This run uses the ASAP7 PDK with modified .lib files. The gates' delay, capacitance and power values were changed, so the results differ from those of the original ASAP7. The other PDK files (.lef, .gds, wire RC) are unchanged.

<file path="src/rtl/imem_boot_ctrl_if.sv">
// ============================================================================
// Module : imem_boot_ctrl_if
// Brief  : Host-side and instruction-memory-side signal bundle for imem_boot_ctrl.
// Rev    : 1.0
// ============================================================================
`default_nettype none

interface imem_boot_ctrl_if #(
  parameter int ADDR_W = 11,
  parameter int DATA_W = 32,
  parameter int RUN_W  = 16
);
  // Host control
  logic              load_req;
  logic [ADDR_W-1:0] load_base;
  logic [ADDR_W-1:0] load_len;
  logic              run_req;
  logic [RUN_W-1:0]  run_cycles;
  logic              halt_req;
  logic [DATA_W-1:0] exp_sum;

  // Host word stream
  logic              s_valid;
  logic [DATA_W-1:0] s_data;
  logic              s_ready;

  // CPU / instruction-memory side and status
  logic              cpu_en;
  logic              w_enable;
  logic [ADDR_W-1:0] w_adrs;
  logic [DATA_W-1:0] w_instruction;
  logic [1:0]        state;
  logic              done;
  logic              error;
  logic [DATA_W-1:0] checksum;

  modport master (
    output load_req, load_base, load_len, run_req, run_cycles, halt_req, exp_sum,
    output s_valid, s_data,
    input  s_ready,
    input  cpu_en, w_enable, w_adrs, w_instruction, state, done, error, checksum
  );

  modport slave (
    input  load_req, load_base, load_len, run_req, run_cycles, halt_req, exp_sum,
    input  s_valid, s_data,
    output s_ready,
    output cpu_en, w_enable, w_adrs, w_instruction, state, done, error, checksum
  );
endinterface

`default_nettype wire

</file>
<file path="src/rtl/imem_boot_ctrl.sv">
// ============================================================================
// Module : imem_boot_ctrl
// Brief  : Streams host words into instruction memory, then enables the CPU for
//          a bounded/unbounded run. Optional checksum gate: IMEM_BOOT_CHECKSUM_EN.
// Rev    : 1.0
// ============================================================================
`default_nettype none

module imem_boot_ctrl #(
  parameter int ADDR_W = 11,
  parameter int DATA_W = 32,
  parameter int RUN_W  = 16
) (
  input  logic            clk,
  input  logic            resetn,
  imem_boot_ctrl_if.slave bus
);

  localparam logic [1:0] c_IDLE = 2'b00;
  localparam logic [1:0] c_LOAD = 2'b01;
  localparam logic [1:0] c_RUN  = 2'b10;

  logic [1:0]        r_state;
  logic [ADDR_W-1:0] r_base;
  logic [ADDR_W-1:0] r_len;
  logic [ADDR_W-1:0] r_count;
  logic [ADDR_W-1:0] r_w_adrs;
  logic [DATA_W-1:0] r_w_instr;
  logic [RUN_W-1:0]  r_limit;
  logic [RUN_W-1:0]  r_cyc;
  logic              r_w_en;
  logic              r_done;
  logic              r_error;

  logic              w_idle;
  logic              w_load;
  logic              w_run;
  logic              w_s_ready;
  logic              w_hs;
  logic              w_load_last;
  logic              w_load_empty;
  logic              w_run_last;
  logic              w_req_busy;
  logic              w_sum_ok;
  logic [ADDR_W-1:0] w_count_nxt;
  logic [RUN_W-1:0]  w_cyc_nxt;

  assign w_idle = (r_state == c_IDLE);
  assign w_load = (r_state == c_LOAD);
  assign w_run  = (r_state == c_RUN);

  // Ready only while words remain; this also keeps a zero-length load write-free.
  assign w_s_ready    = w_load && (r_count != r_len);
  assign w_hs         = w_s_ready && bus.s_valid;
  assign w_count_nxt  = r_count + ADDR_W'(1);
  assign w_load_last  = (w_count_nxt == r_len);
  assign w_load_empty = (r_count == r_len);

  assign w_cyc_nxt  = r_cyc + RUN_W'(1);
  assign w_run_last = (r_limit != '0) && (w_cyc_nxt == r_limit);

  assign w_req_busy = bus.load_req || bus.run_req;

`ifdef IMEM_BOOT_CHECKSUM_EN
  logic [DATA_W-1:0] r_checksum;

  always_ff @(posedge clk or negedge resetn) begin
    if (!resetn) begin
      r_checksum <= '0;
    end else if (w_idle && bus.load_req) begin
      r_checksum <= '0;
    end else if (w_hs) begin
      r_checksum <= r_checksum + bus.s_data;
    end
  end

  assign w_sum_ok     = (r_checksum == bus.exp_sum);
  assign bus.checksum = r_checksum;
`else
  assign w_sum_ok     = 1'b1;
  assign bus.checksum = '0;
`endif

  always_ff @(posedge clk or negedge resetn) begin
    if (!resetn) begin
      r_state   <= c_IDLE;
      r_base    <= '0;
      r_len     <= '0;
      r_count   <= '0;
      r_w_adrs  <= '0;
      r_w_instr <= '0;
      r_limit   <= '0;
      r_cyc     <= '0;
      r_w_en    <= 1'b0;
      r_done    <= 1'b0;
      r_error   <= 1'b0;
    end else begin
      r_w_en <= 1'b0;
      r_done <= 1'b0;

      case (r_state)
        c_IDLE: begin
          // Load has priority; a coincident run request is dropped.
          if (bus.load_req) begin
            r_state <= c_LOAD;
            r_base  <= bus.load_base;
            r_len   <= bus.load_len;
            r_count <= '0;
            r_error <= 1'b0;
          end else if (bus.run_req) begin
            if (w_sum_ok) begin
              r_state <= c_RUN;
              r_limit <= bus.run_cycles;
              r_cyc   <= '0;
            end else begin
              r_error <= 1'b1;
            end
          end
        end

        c_LOAD: begin
          if (w_req_busy) begin
            r_error <= 1'b1;
          end
          // A handshake in the halt cycle still lands in memory.
          if (w_hs) begin
            r_w_en    <= 1'b1;
            r_w_adrs  <= r_base + r_count;
            r_w_instr <= bus.s_data;
            r_count   <= w_count_nxt;
          end
          if (bus.halt_req) begin
            r_state <= c_IDLE;
          end else if (w_load_empty || (w_hs && w_load_last)) begin
            r_state <= c_IDLE;
            r_done  <= 1'b1;
          end
        end

        c_RUN: begin
          if (w_req_busy) begin
            r_error <= 1'b1;
          end
          r_cyc <= w_cyc_nxt;
          if (bus.halt_req) begin
            r_state <= c_IDLE;
          end else if (w_run_last) begin
            r_state <= c_IDLE;
            r_done  <= 1'b1;
          end
        end

        default: begin
          r_state <= c_IDLE;
        end
      endcase
    end
  end

  assign bus.s_ready       = w_s_ready;
  assign bus.cpu_en        = w_run;
  assign bus.w_enable      = r_w_en;
  assign bus.w_adrs        = r_w_adrs;
  assign bus.w_instruction = r_w_instr;
  assign bus.state         = r_state;
  assign bus.done          = r_done;
  assign bus.error         = r_error;

endmodule

`default_nettype wire

</file>
<file path="src/flat_wrapper.sv">
// flat-port wrapper written by rule: the top's interface ports become plain ports
module imem_boot_ctrl_flat 
#(
  parameter int ADDR_W = 11,
  parameter int DATA_W = 32,
  parameter int RUN_W  = 16
)
  (clk, resetn, bus_load_req, bus_load_base, bus_load_len, bus_run_req, bus_run_cycles, bus_halt_req, bus_exp_sum, bus_s_valid, bus_s_data, bus_s_ready, bus_cpu_en, bus_w_enable, bus_w_adrs, bus_w_instruction, bus_state, bus_done, bus_error, bus_checksum);
  imem_boot_ctrl_if #(.ADDR_W(ADDR_W), .DATA_W(DATA_W), .RUN_W(RUN_W)) bus_i ();
  input  logic clk;
  input  logic resetn;
  input wire logic [$bits(bus_i.load_req)-1:0] bus_load_req;
  input wire logic [$bits(bus_i.load_base)-1:0] bus_load_base;
  input wire logic [$bits(bus_i.load_len)-1:0] bus_load_len;
  input wire logic [$bits(bus_i.run_req)-1:0] bus_run_req;
  input wire logic [$bits(bus_i.run_cycles)-1:0] bus_run_cycles;
  input wire logic [$bits(bus_i.halt_req)-1:0] bus_halt_req;
  input wire logic [$bits(bus_i.exp_sum)-1:0] bus_exp_sum;
  input wire logic [$bits(bus_i.s_valid)-1:0] bus_s_valid;
  input wire logic [$bits(bus_i.s_data)-1:0] bus_s_data;
  output wire logic [$bits(bus_i.s_ready)-1:0] bus_s_ready;
  output wire logic [$bits(bus_i.cpu_en)-1:0] bus_cpu_en;
  output wire logic [$bits(bus_i.w_enable)-1:0] bus_w_enable;
  output wire logic [$bits(bus_i.w_adrs)-1:0] bus_w_adrs;
  output wire logic [$bits(bus_i.w_instruction)-1:0] bus_w_instruction;
  output wire logic [$bits(bus_i.state)-1:0] bus_state;
  output wire logic [$bits(bus_i.done)-1:0] bus_done;
  output wire logic [$bits(bus_i.error)-1:0] bus_error;
  output wire logic [$bits(bus_i.checksum)-1:0] bus_checksum;
  assign bus_i.load_req = bus_load_req;
  assign bus_i.load_base = bus_load_base;
  assign bus_i.load_len = bus_load_len;
  assign bus_i.run_req = bus_run_req;
  assign bus_i.run_cycles = bus_run_cycles;
  assign bus_i.halt_req = bus_halt_req;
  assign bus_i.exp_sum = bus_exp_sum;
  assign bus_i.s_valid = bus_s_valid;
  assign bus_i.s_data = bus_s_data;
  assign bus_s_ready = bus_i.s_ready;
  assign bus_cpu_en = bus_i.cpu_en;
  assign bus_w_enable = bus_i.w_enable;
  assign bus_w_adrs = bus_i.w_adrs;
  assign bus_w_instruction = bus_i.w_instruction;
  assign bus_state = bus_i.state;
  assign bus_done = bus_i.done;
  assign bus_error = bus_i.error;
  assign bus_checksum = bus_i.checksum;
  imem_boot_ctrl #(.ADDR_W(ADDR_W), .DATA_W(DATA_W), .RUN_W(RUN_W)) u_core (.clk(clk), .resetn(resetn), .bus(bus_i));
endmodule
</file>
<file path="config.mk">
export PLATFORM = asap7
export DESIGN_NAME = imem_boot_ctrl_flat
export DESIGN_NICKNAME = d
export VERILOG_FILES = /design/src/rtl/imem_boot_ctrl_if.sv /design/src/rtl/imem_boot_ctrl.sv /design/src/flat_wrapper.sv
export SDC_FILE = /design/constraint.sdc
export NUM_CORES = 1
export LEC_CHECK = 0
export ABC_AREA = 1
export BUFFER_PORTS_ARGS = -buffer_cell BUFx2_ASAP7_75t_R
export CAP_MARGIN = 20
export CORE_ASPECT_RATIO = 0.9
export CORE_MARGIN = 2
export CORE_UTILIZATION = 57
export CORNER = TC
export CTS_BUF_LIST = BUFx8_ASAP7_75t_R
export DETAILED_ROUTE_END_ITERATION = 12
export PLACE_DENSITY = 0.84
export REMOVE_ABC_BUFFERS = 1
export SETUP_SLACK_MARGIN = 30.0
export SLEW_MARGIN = 20
export SYNTH_ARGS = -nofsm -noshare
export SYNTH_HDL_FRONTEND = slang
export SYNTH_SLANG_ARGS = --single-unit
export TC_NLDM_LIB_FILES = /design/modified/asap7sc7p5t_AO_RVT_TT_nldm_211120.lib /design/modified/asap7sc7p5t_INVBUF_RVT_TT_nldm_220122.lib /design/modified/asap7sc7p5t_OA_RVT_TT_nldm_211120.lib /design/modified/asap7sc7p5t_SIMPLE_RVT_TT_nldm_211120.lib /design/modified/asap7sc7p5t_SEQ_RVT_TT_nldm_220123.lib
</file>
<file path="constraint.sdc">
# times in ps, capacitances in fF
create_clock -name clk -period 450 [get_ports clk]
set_clock_uncertainty 5 [all_clocks]
set_input_delay 45 -clock clk [delete_from_list [all_inputs] [get_ports clk]]
set_output_delay 45 -clock clk [all_outputs]
set_load 0.5 [all_outputs]
</file>
<file path="asap7_excerpts/config.mk">
# From asap7/config.mk (excerpt)
# A value set with ?= is a default, which the design's own settings replace.
export DONT_USE_CELLS          = *x1p*_ASAP7* *xp*_ASAP7*
export DONT_USE_CELLS          += SDF* ICG*
export IO_PLACER_H             ?= M4
export IO_PLACER_V             ?= M5
export PLACE_DENSITY ?= 0.60
export MIN_ROUTING_LAYER       ?= M2
export MIN_CLK_ROUTING_LAYER   ?= M4
export MAX_ROUTING_LAYER       ?= M7
</file>
<file path="asap7_excerpts/tech.lef">
# From asap7/lef/asap7_tech_1x_201209.lef (excerpt)
LAYER M2
  TYPE ROUTING ;
  DIRECTION HORIZONTAL ;
  WIDTH 0.018 ;
  PITCH 0.045 0.036 ;
END M2
LAYER M3
  TYPE ROUTING ;
  DIRECTION VERTICAL ;
  PITCH 0.036 ;
  WIDTH 0.018 ;
END M3
LAYER M4
  TYPE ROUTING ;
  DIRECTION HORIZONTAL ;
  PITCH 0.048 ;
  WIDTH 0.024 ;
END M4
LAYER M5
  TYPE ROUTING ;
  DIRECTION VERTICAL ;
  PITCH 0.048 ;
  WIDTH 0.024 ;
END M5
LAYER M6
  TYPE ROUTING ;
  DIRECTION HORIZONTAL ;
  PITCH 0.064 ;
  WIDTH 0.032 ;
END M6
LAYER M7
  TYPE ROUTING ;
  DIRECTION VERTICAL ;
  PITCH 0.064 ;
  WIDTH 0.032 ;
  TYPE ROUTING ;
  DIRECTION VERTICAL ;
END M7
# From asap7/lef/asap7sc7p5t_28_R_1x_220121a.lef (excerpt)
SITE asap7sc7p5t
  CLASS CORE ;
  SIZE 0.054 BY 0.270 ;
END asap7sc7p5t
</file>
<file path="asap7_excerpts/setRC.tcl">
# From asap7/setRC.tcl (excerpt)
# kohm/um and fF/um, for estimates until the routed wires are extracted.
set_layer_rc -layer M2 -resistance 4.62311E-02 -capacitance 1.84542E-01
set_layer_rc -layer M3 -resistance 3.63251E-02 -capacitance 1.53955E-01
set_layer_rc -layer M4 -resistance 2.03083E-02 -capacitance 1.89434E-01
set_layer_rc -layer M5 -resistance 1.93005E-02 -capacitance 1.71593E-01
set_layer_rc -layer M6 -resistance 1.18619E-02 -capacitance 1.76146E-01
set_layer_rc -layer M7 -resistance 1.25311E-02 -capacitance 1.47030E-01
set_wire_rc -signal -resistance 3.23151E-02 -capacitance 1.73323E-01
set_wire_rc -clock -resistance 5.13971E-02 -capacitance 1.44549E-01
</file>
<file path="asap7_excerpts/modified/cells.lib">
/* Modified .lib (not the original ASAP7 values) */
/* An excerpt, not the whole library; the values are the modified ones that the flow read. It holds,
   for a selection of cell families, the type with the most total area after synthesis of the first
   run. Some cells of the worst setup path after synthesis of the first run are included. Some of
   that path's arcs have their delay table, with only the index points near the path's slews and
   loads. Where several tables fit an arc's edges, the slowest sets its delay; tables that set no
   delay on this path are left out. Further tables are examples, with their first few index points
   only. All files have the units and conditions of the first. Everything else is left out. */
/* /design/modified/asap7sc7p5t_AO_RVT_TT_nldm_211120.lib (modified) */
library (asap7sc7p5t_AO_RVT_TT_nldm_211120) {
  delay_model : table_lookup;
  capacitive_load_unit (1,ff);
  leakage_power_unit : "1pW";
  time_unit : "1ps";
  voltage_unit : "1V";
  nom_voltage : 0.7;
  lu_table_template (delay_template_7x7_x1) {
    variable_1 : input_net_transition;
    variable_2 : total_output_net_capacitance;
  }
  cell (AO211x2_ASAP7_75t_R) {
    area : 0.23328;
    pin (Y) {
      direction : output;
      function : "(A1 * A2) + (B) + (C)";
      timing () {
        related_pin : "A1";
        timing_sense : positive_unate;
        timing_type : combinational;
        cell_rise (delay_template_7x7_x1) {
          index_1 ("10, 20, 40, 80");
          index_2 ("1.44, 2.88");
          values ( \
            "24.8057, 28.2223", \
            "27.4593, 30.856", \
            "33.0837, 36.4514", \
            "41.6539, 45.1087" \
          );
        }
      }
    }
    pin (A1) {
      direction : input;
      capacitance : 0.922745;
    }
    pin (A2) {
      direction : input;
      capacitance : 0.869438;
    }
    pin (B) {
      direction : input;
      capacitance : 0.836537;
    }
    pin (C) {
      direction : input;
      capacitance : 0.877066;
    }
  }
  cell (AO21x1_ASAP7_75t_R) {
    area : 0.08748;
    leakage_power () {
      value : 213.546;
    }
    pin (Y) {
      direction : output;
      function : "(A1 * A2) + (B)";
    }
    pin (A1) {
      direction : input;
      capacitance : 0.567145;
    }
    pin (A2) {
      direction : input;
      capacitance : 0.58142;
    }
    pin (B) {
      direction : input;
      capacitance : 0.582152;
    }
  }
}
/* /design/modified/asap7sc7p5t_INVBUF_RVT_TT_nldm_220122.lib (modified) */
library (asap7sc7p5t_INVBUF_RVT_TT_nldm_211120) {
  lu_table_template (delay_template_7x7_x1) {
    variable_1 : input_net_transition;
    variable_2 : total_output_net_capacitance;
  }
  cell (BUFx2_ASAP7_75t_R) {
    area : 0.0729;
    leakage_power () {
      value : 186.904;
    }
    pin (Y) {
      direction : output;
      function : "A";
      timing () {
        related_pin : "A";
        timing_sense : positive_unate;
        timing_type : combinational;
        cell_rise (delay_template_7x7_x1) {
          index_1 ("5, 10, 20");
          index_2 ("1.44, 2.88, 5.76");
          values ( \
            "16.9677, 20.2898, 26.2761", \
            "18.7488, 22.0011, 28.0971", \
            "21.9856, 25.2599, 31.2197" \
          );
        }
      }
    }
    pin (A) {
      direction : input;
      capacitance : 0.582364;
    }
  }
  cell (INVx1_ASAP7_75t_R) {
    area : 0.04374;
    leakage_power () {
      value : 81.8541;
    }
    pin (Y) {
      direction : output;
      function : "!A";
      timing () {
        related_pin : "A";
        timing_sense : negative_unate;
        timing_type : combinational;
        cell_rise (delay_template_7x7_x1) {
          index_1 ("20, 40, 80");
          index_2 ("0.72, 1.44, 2.88");
          values ( \
            "11.1295, 14.6579, 20.318", \
            "15.0623, 19.8707, 27.1067", \
            "20.2404, 26.9984, 37.1911" \
          );
        }
      }
    }
    pin (A) {
      direction : input;
      capacitance : 0.694319;
    }
  }
}
/* /design/modified/asap7sc7p5t_OA_RVT_TT_nldm_211120.lib (modified) */
library (asap7sc7p5t_OA_RVT_TT_nldm_211120) {
  lu_table_template (delay_template_7x7_x1) {
    variable_1 : input_net_transition;
    variable_2 : total_output_net_capacitance;
  }
  cell (OA21x2_ASAP7_75t_R) {
    area : 0.10206;
    leakage_power () {
      value : 220.499;
    }
    pin (Y) {
      direction : output;
      function : "(A1 * B) + (A2 * B)";
    }
    pin (A1) {
      direction : input;
      capacitance : 0.515856;
    }
    pin (A2) {
      direction : input;
      capacitance : 0.543949;
    }
    pin (B) {
      direction : input;
      capacitance : 0.532568;
    }
  }
  cell (OAI21x1_ASAP7_75t_R) {
    area : 0.11664;
    pin (Y) {
      direction : output;
      function : "(!A1 * !A2) + (!B)";
      timing () {
        related_pin : "B";
        timing_sense : negative_unate;
        timing_type : combinational;
        when : "(!A1 * A2)";
        cell_rise (delay_template_7x7_x1) {
          index_1 ("5, 10, 20");
          index_2 ("0.72, 1.44, 2.88");
          values ( \
            "5.23648, 6.56966, 9.21844", \
            "6.76625, 8.21058, 10.8057", \
            "8.95376, 10.9261, 14.1406" \
          );
        }
      }
    }
    pin (A1) {
      direction : input;
      capacitance : 1.03453;
    }
    pin (A2) {
      direction : input;
      capacitance : 0.885822;
    }
    pin (B) {
      direction : input;
      capacitance : 1.16314;
    }
  }
}
/* /design/modified/asap7sc7p5t_SIMPLE_RVT_TT_nldm_211120.lib (modified) */
library (asap7sc7p5t_SIMPLE_RVT_TT_nldm_211120) {
  lu_table_template (delay_template_7x7_x1) {
    variable_1 : input_net_transition;
    variable_2 : total_output_net_capacitance;
  }
  power_lut_template (power_template_7x7_x1) {
    variable_1 : input_transition_time;
    variable_2 : total_output_net_capacitance;
  }
  cell (AND2x2_ASAP7_75t_R) {
    area : 0.08748;
    leakage_power () {
      value : 158.773;
    }
    pin (Y) {
      direction : output;
      function : "(A * B)";
      timing () {
        related_pin : "A";
        timing_sense : positive_unate;
        timing_type : combinational;
        cell_rise (delay_template_7x7_x1) {
          index_1 ("5, 10, 20");
          index_2 ("1.44, 2.88");
          values ( \
            "25.5081, 30.2117", \
            "27.0981, 31.7876", \
            "30.1285, 34.81" \
          );
        }
      }
    }
    pin (A) {
      direction : input;
      capacitance : 0.550992;
    }
    pin (B) {
      direction : input;
      capacitance : 0.600007;
    }
  }
  cell (FAx1_ASAP7_75t_R) {
    area : 0.20412;
    leakage_power () {
      value : 299.186;
    }
    pin (CON) {
      direction : output;
      function : "(!A * !B) + (!A * !CI) + (!B * !CI)";
      timing () {
        related_pin : "CI";
        timing_sense : negative_unate;
        timing_type : combinational;
        when : "(A * !B)";
        cell_fall (delay_template_7x7_x1) {
          index_1 ("10, 20, 40");
          index_2 ("0.72, 1.44, 2.88");
          values ( \
            "15.9388, 20.2685, 28.7487", \
            "19.0742, 23.4311, 32.007", \
            "24.686, 29.9757, 38.5454" \
          );
        }
      }
    }
    pin (SN) {
      direction : output;
      function : "(A * B * !CI) + (A * !B * CI) + (!A * B * CI) + (!A * !B * !CI)";
    }
    pin (A) {
      direction : input;
      capacitance : 1.80869;
    }
    pin (B) {
      direction : input;
      capacitance : 1.97674;
    }
    pin (CI) {
      direction : input;
      capacitance : 1.47952;
    }
  }
  cell (NAND2x1_ASAP7_75t_R) {
    area : 0.08748;
    leakage_power () {
      value : 169.698;
    }
    pin (Y) {
      direction : output;
      function : "(!A) + (!B)";
      internal_power () {
        related_pin : "B";
        rise_power (power_template_7x7_x1) {
          index_1 ("5, 10, 20");
          index_2 ("0.72, 1.44");
          values ( \
            "0.211346, 0.219753", \
            "0.203031, 0.209618", \
            "0.194806, 0.199818" \
          );
        }
      }
    }
    pin (A) {
      direction : input;
      capacitance : 0.772343;
    }
    pin (B) {
      direction : input;
      capacitance : 0.772458;
    }
  }
  cell (NAND3x1_ASAP7_75t_R) {
    area : 0.16038;
    pin (Y) {
      direction : output;
      function : "(!A) + (!B) + (!C)";
      timing () {
        related_pin : "A";
        timing_sense : negative_unate;
        timing_type : combinational;
        cell_fall (delay_template_7x7_x1) {
          index_1 ("5, 10, 20");
          index_2 ("1.44, 2.88, 5.76");
          values ( \
            "7.55669, 10.9406, 17.6226", \
            "8.78323, 12.1486, 18.8704", \
            "11.0287, 14.7714, 21.4413" \
          );
        }
      }
    }
    pin (A) {
      direction : input;
      capacitance : 1.00899;
    }
    pin (B) {
      direction : input;
      capacitance : 0.983057;
    }
    pin (C) {
      direction : input;
      capacitance : 0.94224;
    }
  }
  cell (NOR2x1_ASAP7_75t_R) {
    area : 0.08748;
    leakage_power () {
      value : 160.022;
    }
    pin (Y) {
      direction : output;
      function : "(!A * !B)";
      timing () {
        related_pin : "A";
        timing_sense : negative_unate;
        timing_type : combinational;
        cell_rise (delay_template_7x7_x1) {
          index_1 ("5, 10");
          index_2 ("0.72, 1.44, 2.88");
          values ( \
            "7.88173, 10.2644, 14.9582", \
            "9.15863, 11.5601, 16.2783" \
          );
        }
      }
      internal_power () {
        related_pin : "B";
        rise_power (power_template_7x7_x1) {
          index_1 ("5, 10");
          index_2 ("0.72, 1.44, 2.88");
          values ( \
            "0.303348, 0.309293, 0.313565", \
            "0.293731, 0.302878, 0.305416" \
          );
        }
      }
    }
    pin (A) {
      direction : input;
      capacitance : 0.821115;
    }
    pin (B) {
      direction : input;
      capacitance : 0.834088;
    }
  }
  cell (OR3x1_ASAP7_75t_R) {
    area : 0.08748;
    leakage_power () {
      value : 114.592;
    }
    pin (Y) {
      direction : output;
      function : "(A) + (B) + (C)";
      timing () {
        related_pin : "A";
        timing_sense : positive_unate;
        timing_type : combinational;
        cell_rise (delay_template_7x7_x1) {
          index_1 ("5, 10");
          index_2 ("0.72, 1.44");
          values ( \
            "16.2317, 19.9653", \
            "18.2761, 22.0026" \
          );
        }
      }
    }
    pin (A) {
      direction : input;
      capacitance : 0.692066;
    }
    pin (B) {
      direction : input;
      capacitance : 0.647083;
    }
    pin (C) {
      direction : input;
      capacitance : 0.647417;
    }
  }
  cell (TIEHIx1_ASAP7_75t_R) {
    area : 0.04374;
    leakage_power () {
      value : 1.0785;
    }
    pin (H) {
      direction : output;
      function : "1";
    }
  }
  cell (XOR2x2_ASAP7_75t_R) {
    area : 0.16038;
    leakage_power () {
      value : 500.127;
    }
    pin (Y) {
      direction : output;
      function : "(A * !B) + (!A * B)";
      timing () {
        related_pin : "A";
        timing_sense : positive_unate;
        timing_type : combinational;
        when : "!B";
        cell_rise (delay_template_7x7_x1) {
          index_1 ("5, 10, 20");
          index_2 ("1.44, 2.88, 5.76");
          values ( \
            "17.6939, 20.6948, 25.8377", \
            "18.6205, 21.6193, 26.7621", \
            "20.3386, 23.3234, 28.4483" \
          );
        }
      }
    }
    pin (A) {
      direction : input;
      capacitance : 0.90242;
    }
    pin (B) {
      direction : input;
      capacitance : 0.95259;
    }
  }
}
/* /design/modified/asap7sc7p5t_SEQ_RVT_TT_nldm_220123.lib (modified) */
library (asap7sc7p5t_SEQ_RVT_TT_nldm_220123) {
  lu_table_template (delay_template_7x7) {
    variable_1 : input_net_transition;
    variable_2 : total_output_net_capacitance;
  }
  power_lut_template (passive_power_template_7x1) {
    variable_1 : input_transition_time;
  }
  cell (DFFASRHQNx1_ASAP7_75t_R) {
    area : 0.37908;
    leakage_power () {
      value : 528.056;
    }
    pin (QN) {
      direction : output;
      function : "IQN";
      timing () {
        related_pin : "CLK";
        timing_sense : non_unate;
        timing_type : rising_edge;
        cell_fall (delay_template_7x7) {
          index_1 ("5, 10");
          index_2 ("1.44, 2.88, 5.76");
          values ( \
            "77.3169, 89.3974, 107.258", \
            "79.611, 91.6974, 109.558" \
          );
        }
      }
    }
    pin (CLK) {
      direction : input;
      capacitance : 0.509189;
      internal_power () {
        when : "(!D * !RESETN * !SETN * !QN)";
        rise_power (passive_power_template_7x1) {
          index_1 ("5, 10, 20");
          values ( \
            "0.440573, 0.435778, 0.427726" \
          );
        }
      }
    }
    pin (D) {
      direction : input;
      capacitance : 0.617847;
    }
    pin (RESETN) {
      direction : input;
      capacitance : 0.813769;
    }
    pin (SETN) {
      direction : input;
      capacitance : 1.1874;
    }
    ff (IQN,IQNN) {
      clear : "!SETN";
      clocked_on : "CLK";
      next_state : "!D";
      preset : "!RESETN";
    }
  }
}
</file>
# results with the modified .lib
### The excerpt's cells in the synthesized netlist of the first run

Instances and area
* DFFASRHQNx1: number 113, area of all instances 42.836 um2
* NOR2x1: number 139, area of all instances 12.160 um2
* NAND2x1: number 80, area of all instances 6.998 um2
* AO21x1: number 65, area of all instances 5.686 um2
* INVx1: number 114, area of all instances 4.986 um2
* XOR2x2: number 28, area of all instances 4.491 um2
* BUFx2: number 43, area of all instances 3.135 um2
* NAND3x1: number 19, area of all instances 3.047 um2
* OA21x2: number 26, area of all instances 2.654 um2
* OAI21x1: number 15, area of all instances 1.750 um2
* FAx1: number 3, area of all instances 0.612 um2
* AND2x2: number 3, area of all instances 0.262 um2
* AO211x2: number 1, area of all instances 0.233 um2
* OR3x1: number 1, area of all instances 0.087 um2
* TIEHIx1: number 1, area of all instances 0.044 um2
* other types (21): number 106, area of all instances 15.222 um2
* all cells: number 757, area of all instances 104.203 um2

### Cell delays on the worst setup path before layout of the first run

Ideal clock, no wire load.

* path kind: flip-flop to flip-flop
* launch clock arrival: 0.0 ps

Arc by arc
* DFFASRHQNx1: timing arc CLK->QN, transitions rise->fall, input slew 0.0 ps, load capacitance 4.28 fF, arc delay 95.8 ps
* INVx1: timing arc A->Y, transitions fall->rise, input slew 62.5 ps, load capacitance 1.81 fF, arc delay 26.1 ps
* FAx1: timing arc A->CON, transitions rise->fall, input slew 30.3 ps, load capacitance 0.69 fF, arc delay 20.9 ps
* INVx1: timing arc A->Y, transitions fall->rise, input slew 25.5 ps, load capacitance 1.48 fF, arc delay 16.2 ps
* FAx1: timing arc CI->CON, transitions rise->fall, input slew 18.8 ps, load capacitance 0.69 fF, arc delay 18.6 ps
* INVx1: timing arc A->Y, transitions fall->rise, input slew 25.3 ps, load capacitance 2.60 fF, arc delay 21.0 ps
* FAx1: timing arc CI->CON, transitions rise->fall, input slew 27.1 ps, load capacitance 0.69 fF, arc delay 20.9 ps
* INVx1: timing arc A->Y, transitions fall->rise, input slew 26.5 ps, load capacitance 1.86 fF, arc delay 18.2 ps
* AO211x2: timing arc A1->Y, transitions rise->rise, input slew 21.9 ps, load capacitance 1.78 fF, arc delay 28.8 ps
* NAND3x1: timing arc A->Y, transitions rise->fall, input slew 12.9 ps, load capacitance 1.75 fF, arc delay 10.2 ps
* AOI21x1: timing arc A2->Y, transitions fall->rise, input slew 16.4 ps, load capacitance 1.59 fF, arc delay 14.6 ps
* OA21x2: timing arc A1->Y, transitions rise->rise, input slew 19.0 ps, load capacitance 0.89 fF, arc delay 21.5 ps
* OAI21x1: timing arc A2->Y, transitions rise->fall, input slew 8.8 ps, load capacitance 1.16 fF, arc delay 9.0 ps
* OAI21x1: timing arc B->Y, transitions fall->rise, input slew 11.8 ps, load capacitance 0.62 fF, arc delay 6.9 ps

* arrival: 328.6 ps
* data required time: 408.4 ps
* path slack: 79.8 ps

# results with the modified .lib
==> results of run 1 <==
## state kept, by name, summed over array words and instances, names as in the netlist
| signal | cells |
|---|---|
| u_core.bus.w_adrs | 11 |
| u_core.r_count | 11 |
| u_core.r_base | 11 |
| u_core.bus.state | 2 |
| u_core.bus.error | 1 |
| u_core.r_cyc | 16 |
| u_core.r_len | 11 |
| u_core.bus.done | 1 |
| u_core.r_limit | 16 |
| u_core.bus.w_enable | 1 |
| u_core.bus.w_instruction | 32 |
## what timing repair did
item / in CTS / in global routing
endpoints found under the hold margin: 121 / 0
setup endpoints to repair: 0 / 0
hold buffers: 74 / 0
## through the flow
stage                     power [W]  setup WS [ps]  cell area (um2)  std cells  utilization, %
after floorplan             0.00141           28.2              105        844               -
after global placement      0.00156           85.7              118       1074            67.4
after detailed placement    0.00157           81.4              118       1074            67.4
after CTS                   0.00187           82.7              129       1180            73.2
after global routing        0.00193           63.5              129       1180            73.2
final                       0.00187           78.7              129       1180            73.2
## layer usage
metal	part of all wire (%)	up-vias	routed length [um]	GRT usage, %
M6	0	0	0	0
M4	11	129	226	4.18
M1	-	2786	-	-
M2	33	3778	691	15.8
M7	0	-	0	0
M5	5.8	2	122	2.89
M3	51	410	1080	18.0
## power by group
group | switching (W) | total, W | internal, W
Combinational | 0.000320 | 0.000757 | 0.000436
Sequential | 0.000110 | 0.000816 | 0.000706
Clock | 0.000148 | 0.000297 | 0.000149
## synth_stat cells (all sizes together), types with 2 or more instances
| library cell | count | area share (%) |
|---|---|---|
| AOI21 | 8 | 0.90 |
| XNOR2 | 21 | 3.3 |
| BUF | 56 | 4.9 |
| MAJ | 2 | 0.25 |
| AND2 | 3 | 0.25 |
| OAI21 | 15 | 1.7 |
| OA21 | 26 | 2.5 |
| AO32 | 15 | 1.7 |
| XOR2 | 33 | 5.1 |
| FA | 3 | 0.59 |
| NAND2 | 88 | 7.8 |
| DFFASRHQN | 113 | 41 |
| NAND3 | 20 | 3.2 |
| NOR2 | 145 | 13 |
| AO21 | 71 | 6.0 |
| NOR3 | 13 | 2.0 |
| INV | 116 | 4.9 |
| OAI22 | 2 | 0.28 |
## logic make-up (layout without fill, tap and decap cells)
logic type	after synthesis	count (layout)	share of synthesized area, %
buf+inv	172	360	9.81
simple gates	270	270	25.9
compound gates	141	141	13.8
flops	113	113	41.1
other cells	2	145	0.0840
fa+ha+maj	5	5	0.840
xor+xnor	54	54	8.49
## how the worst min path moves through the flow
stage,start,to,slack [ps]
after detailed placement,resetn,u_core.r_len[10],55
final,bus_s_data[11],u_core.bus.w_instruction[11],4
after floorplan,resetn,u_core.bus.done,12
after global placement,resetn,u_core.r_len[10],54
after CTS,bus_s_data[0],u_core.bus.w_instruction[0],3
after global routing,bus_load_len[10],u_core.r_len[10],1
## worst max-delay path, stage by stage (launching register included)
cell         delay, ps
DFFASRHQNx1        113
XNOR2x1             33
NAND2x1             16
NOR3x1              14
NAND3x2             19
NAND2x2             12
NOR2x2              26
BUFx6f              46
AO21x2              35
## final cells by class
cell class	instances	area [um2]
clock buffer	17	2.97
clock inverter	15	1.74
fill	880	47.1
inverter	116	5.13
multi-input combinational	470	51.1
sequential	113	42.8
tap	92	2.68
tie	145	6.34
timing repair buffer	212	15.8
==> metrics.yaml, run 1 <==
status: "complete, no violations"
hold_path.class: "primary input to register"
clock-sinks: 113
fp.dieArea_um2: 307
arrival_ps: 408
port_buffers: 125
num_vias: 7105
crit_end: "u_core.bus.w_instruction[29]"
drt-initial-drc-count: 155
drc: 0
cp.required_ps: 486
clock-root-buffer: "BUFx8"
io_pins: 190
crit_fanout: 69
irDropWorstVdd_uv: 4150
final_nets: 1186
area_growth_syn_to_layout_pct: 23.4
clock_latency_ps: 64
finalSetupViolations: 0
cts_buffers: 17
cts_setup_buffers: 0
ys_warn_count: 1
r2r_slack_ps: 79
rows: 46
fin_crit_sh_pct: 82.5
drv_slew: 0
whs_path_depth: 3
timing.final.crit_period_ps: 371
ys_ff_latch: 113
grt_overflow: 0
r2r-end: "u_core.bus.w_instruction[29]"
tns_ps: 0
p_per_area_mw_per_mm2: 14500
drive_gt1_share_pct: 31.3
ys.flop_type: "DFFASRHQNx1"
core_region_area_um2: 176
cts_tree: "done"
cts_resized: 0
floorplan.initialDensity_pct: 59.3
yosysSeqAreaShare_pct: 41.1
holdWs_ps: 4.20
fmax_ghz: 2.69
grt_use_total_pct: 8.41
crit_start: "u_core.r_count[8]"
rr_worst_depth: 8
async_flop_share_pct: 100
syn_avg_cell_area_um2: 0.138
clock_path_buffers: 2
grt_pass1_vias: 6913
final_cell_mix: "BUFx2 (198), NOR2x1 (139), INVx1 (114)"
hpwl_um: 1620
rsz0062_at_grt: "false"
grt_max_degree: 70
synth_cells: 757
htreeDepth: 4
cap_violations: 0
crit_type: "register to register"
start_kind: "register"
layout_commonest_cell: "BUFx2"
crit_path_end_kind: "register"
hold_viol: 0
max_slew.worst_pin.slew_ps: 178
antenna_cells: 0
syn_area_um2: 104
dr.pass1.iters: 4
viasPerCell: 6.02
antenna_left: 0
drt_wl_total_um: 2120
place_congestion: 0.574
path_clk_slew_ps: 18
die_w_um: 18.3
avgRoutedWirePerCell_um: 1.79
r2r-start: "u_core.r_count[8]"
power.leakage_nw: 142
grt_first_pass_wirelength_um: 3390
die_h_um: 16.8
relSlewSlack_pct: 44.4
ys_types: 36
Power figures use the tool's default switching activity.
==> run 2, diff against run 1 <==
- clock period: 450 -> 350 ps (I/O delays scaled with it)
# results with the modified .lib
==> metrics.yaml, run 2 (synthesis gave the netlist of run 1 again) <==
final_cell_mix: "BUFx2 (270), DFFASRHQNx1 (113), TIEHIx1 (113)"
fin_crit_sh_pct: 102
status: "finished, violations left"
antenna_left: 0
arrival_ps: 392
relSlewSlack_pct: 36.8
crit_type: "register to register"
cap_violations: 0
tns_ps: -14.9
clock_latency_ps: 66
path_buf_inv: 3
hpwl_um: 1670
timing.final.crit_period_ps: 359
htreeDepth: 4
grt_use_total_pct: 9.44
clock-sinks: 113
start_kind: "register"
dr_wl_m3_um: 1520
rows: 46
dp_cells: 1089
wl_m2_um: 809
irDropWorstVdd_uv: 5710
hold_viol: 0
num_vias: 8487
io_pins: 190
cts_tree: "done"
max_stage_delay_ps: 85
finalSetupViolations: 2
fp.dieArea_um2: 307
core_region_area_um2: 176
clock_path_buffers: 2
area_growth_syn_to_layout_pct: 37.2
critical_path.top_delay_family: "flip-flops"
cts_buffers: 17
crit_fanout: 3
slowest_stage: "DFFASRHQNx1"
port_buffers: 125
drv_slew: 0
largest_reg_flops: 32
grt_pass1_vias: 7487
drt-initial-drc-count: 229
viasPerCell: 6.54
grt_max_degree: 41
floorplan.initialDensity_pct: 59.3
power.leakage_nw: 171
die_w_um: 18.3
drt_wl_total_um: 2910
fmax_ghz: 2.79
hold_path.class: "primary input to register"
drc: 0
grt_overflow: 0
avgRoutedWirePerCell_um: 2.24
stdcell_count: 1298
drive_gt1_share_pct: 41.7
p_per_area_mw_per_mm2: 18600
dr.pass1.iters: 4
cp.required_ps: 383
path_clk_slew_ps: 17
max_slew.worst_pin.slew_ps: 202
layout_commonest_cell: "BUFx2"
crit_chain: "NOR2x1, FAx1, INVx1, FAx1, INVx1, FAx1, INVx1, AO211x2, NAND3x1, AOI21x1, OA21x2, OAI21x1, OAI21x1"
nFillCells: 678
final_nets: 1304
grt_first_pass_wirelength_um: 3760
wl_m4_um: 376
crit_path_end_kind: "register"
rsz0062_at_grt: "true"
antenna_cells: 0
die_h_um: 16.8
violations: "setup timing"
clock-root-buffer: "BUFx8"
place_congestion: 0.567
fin_ws_ps: -8.70
[run 2: worst paths after layout]
path | from | endpoint | slack, ps | cells after the start
worst max-delay path | u_core.r_count[0] | u_core.bus.w_adrs[10] | -9 | 13
worst min-delay path | bus_load_req | u_core.bus.error | 5 | 3
worst max register to register | u_core.r_count[0] | u_core.bus.w_adrs[10] | -9 | 13
worst min register to register | u_core.bus.w_adrs[10] | u_core.bus.w_adrs[10] | 67 | 1
max in group asynchronous | resetn | u_core.r_cyc[13] | 226 | 5
min in group asynchronous | resetn | u_core.bus.w_instruction[27] | 22 | 5
[run 2: routing by layer]
layer  part of all wire (%)  vias up  global-route usage [%]
M7                        0        -                       0
M6                        0        0                       0
M5                      6.9        0                    3.01
M4                       13      167                    3.99
M3                       52      790                    21.0
M2                       28     4513                    17.7
M1                        -     3017                       -
[run 2: area by class of cell]
type / count / area (um2) / area share, %
flip-flops and latches: 113 / 42.8 / 30.0
clock buffers: 19 / 3.32 / 2.33
multi-input cells: 470 / 53.7 / 37.6
tie cells: 145 / 6.34 / 4.44
repair buffers: 330 / 27.4 / 19.2
inverters: 116 / 5.18 / 3.62
clock inverters: 13 / 1.43 / 1.00
well taps: 92 / 2.68 / 1.88
[run 2: where the power goes]
part / total (W) / internal, W / switching (W)
Clock: 0.000410 / 0.000210 / 0.000200
Sequential: 0.00107 / 0.000907 / 0.000165
Combinational: 0.00117 / 0.000676 / 0.000494
Total: 0.00265 / 0.00179 / 0.000859
[run 2: through the flow]
stage / instance area [um2] / setup slack, ps / hold WS, ps / utilization [%] / power, W
floorplan: 105 / -71.8 / 1.85 / - / 0.00181
global placement: 120 / -7.11 / 46.7 / 68.3 / 0.00203
detailed placement: 120 / -10.6 / 47.8 / 68.3 / 0.00204
CTS: 136 / -5.24 / 1.35 / 77.2 / 0.00247
global route: 143 / -24.1 / 3.38 / 81.3 / 0.00271
finish: 143 / -8.70 / 5.40 / 81.3 / 0.00265
[run 2: what timing repair did]
action,CTS,global route
pin swaps,10,16
hold buffers,146,1
setup endpoints to repair,27,49
setup buffers,3,19
cloned,0,8
gates resized for setup,1,78
endpoints found under the hold margin,117,1
[run 2: tightest hold or removal path, cell delays in order]
cell    delay (ps)
BUFx2           18
OA22x2          22
AO21x1          15
==> run 3, diff against run 2 <==
- CORE_ASPECT_RATIO: 0.9 -> unset
- CORE_UTILIZATION: 57 -> 54
- PLACE_DENSITY: 0.84 -> 0.81
- SKIP_CTS_REPAIR_TIMING: unset -> 1
# results with the modified .lib
==> metrics.yaml, run 3 (synthesis gave the netlist of run 1 again) <==
status: "finished, violations left"
violations: "hold timing, setup timing"
dp_cells: 1101
io_pins: 190
drive_gt1_share_pct: 39.3
clock-sinks: 113
crit_type: "register to register"
floorplan.initialDensity_pct: 55.8
hpwl_um: 1660
path_clk_slew_ps: 17
finalSetupViolations: 1
clock_latency_ps: 66
cap_violations: 0
irDropWorstVdd_uv: 5590
start_kind: "register"
fp.dieArea_um2: 320
antenna_left: 0
cp.required_ps: 384
grt_use_total_pct: 7.89
relSlewSlack_pct: 58.7
grt_max_degree: 50
arrival_ps: 386
hold_path.class: "primary input to async pin"
layout_commonest_cell: "BUFx2"
fmax_ghz: 2.84
grt_first_pass_wirelength_um: 3250
power.leakage_nw: 161
fin_ws_ps: -1.50
clock-root-buffer: "BUFx8"
final_cell_mix: "BUFx2 (268), NOR2x1 (121), DFFASRHQNx1 (113), TIEHIx1 (113), INVx1 (111)"
viasPerCell: 5.97
grt_pass1_vias: 6570
holdWs_ps: -0.488
final_util_pct: 75.1
avgRoutedWirePerCell_um: 1.86
num_vias: 7745
r2r_slack_ps: -1
htreeDepth: 4
clock_path_buffers: 2
die_h_um: 17.9
p_per_area_mw_per_mm2: 18100
largest_reg_flops: 32
antenna_cells: 0
timing.final.crit_period_ps: 351
tns_ps: -1.50
grt_overflow: 0
cts_buffers: 17
crit_path_end_kind: "register"
rows: 50
port_buffers: 125
drt-initial-drc-count: 165
cts_tree: "done"
stdcell_count: 1297
dr.pass1.iters: 4
area_growth_syn_to_layout_pct: 34.5
drv_slew: 0
core_region_area_um2: 187
max_slew.worst_pin.slew_ps: 132
rsz0062_at_grt: "true"
fin_crit_sh_pct: 100
hold_viol: 3
crit_fanout: 3
place_congestion: 0.569
die_w_um: 17.9
drt_wl_total_um: 2420
drc: 0
final_nets: 1295
## run 3: cell types whose count changed in the layout (fill, tap and decap cells not counted), sizes merged
cell | before | now
BUF | 349 | 336
INV | 128 | 125
NOR2 | 145 | 147
CKINVDC | 1 | 6
## run 3: metal layers
layer,wire length [um],part of all wire [%],vias to the layer above,track usage [%]
M5,146,6.0,0,3.89
M3,1340,55,456,16.6
M2,710,29,4144,15.0
M1,-,-,3004,-
M4,224,9.3,141,3.13
M7,0,0,-,0
M6,0,0,0,0
## run 3: stage by stage
step	power, W	setup slack, ps	cell area [um2]
after CTS	0.00244	-2.67	126
after floorplan	0.00181	-71.8	105
after global routing	0.00262	-17.6	140
final	0.00254	-1.50	140
after detailed placement	0.00205	-7.78	120
after global placement	0.00203	-4.70	120
## run 3: path summary, 6_finish.rpt
path / depth (start not counted) / endpoint / start
max: 13 / u_core.bus.w_adrs[10] / u_core.r_base[1]
min: 3 / u_core.bus.w_instruction[28] / resetn
max reg2reg: 13 / u_core.bus.w_adrs[10] / u_core.r_base[1]
min reg2reg: 1 / u_core.bus.w_adrs[10] / u_core.bus.w_adrs[10]
max in group asynchronous: 4 / u_core.r_count[1] / resetn
min in group clk: 5 / u_core.bus.done / bus_halt_req
## run 3: final cells by class
type / instances / area (um2)
multi-input combinational: 472 / 52.4
inverter: 116 / 5.18
fill: 836 / 46.5
tap: 100 / 2.92
sequential: 113 / 42.8
clock inverter: 15 / 2.71
timing repair buffer: 319 / 24.8
tie: 145 / 6.34
clock buffer: 17 / 2.97
## run 3: critical path, stage by stage (launching register included)
cell,delay (ps)
DFFASRHQNx1,83
INVx1,22
FAx1,23
INVx1,17
FAx1,20
INVx1,22
FAx1,22
INVx1,18
AO211x2,30
NAND3x1,11
AOI21x1,15
OA21x2,21
OAI21x1,9
OAI21x1,7
## run 3: where the power goes
group	internal, W	leakage (nW)	switching, W
Clock	0.000195	8.40	0.000208
Sequential	0.000907	34.3	0.000141
Combinational	0.000635	118	0.000456
Total	0.00174	161	0.000805
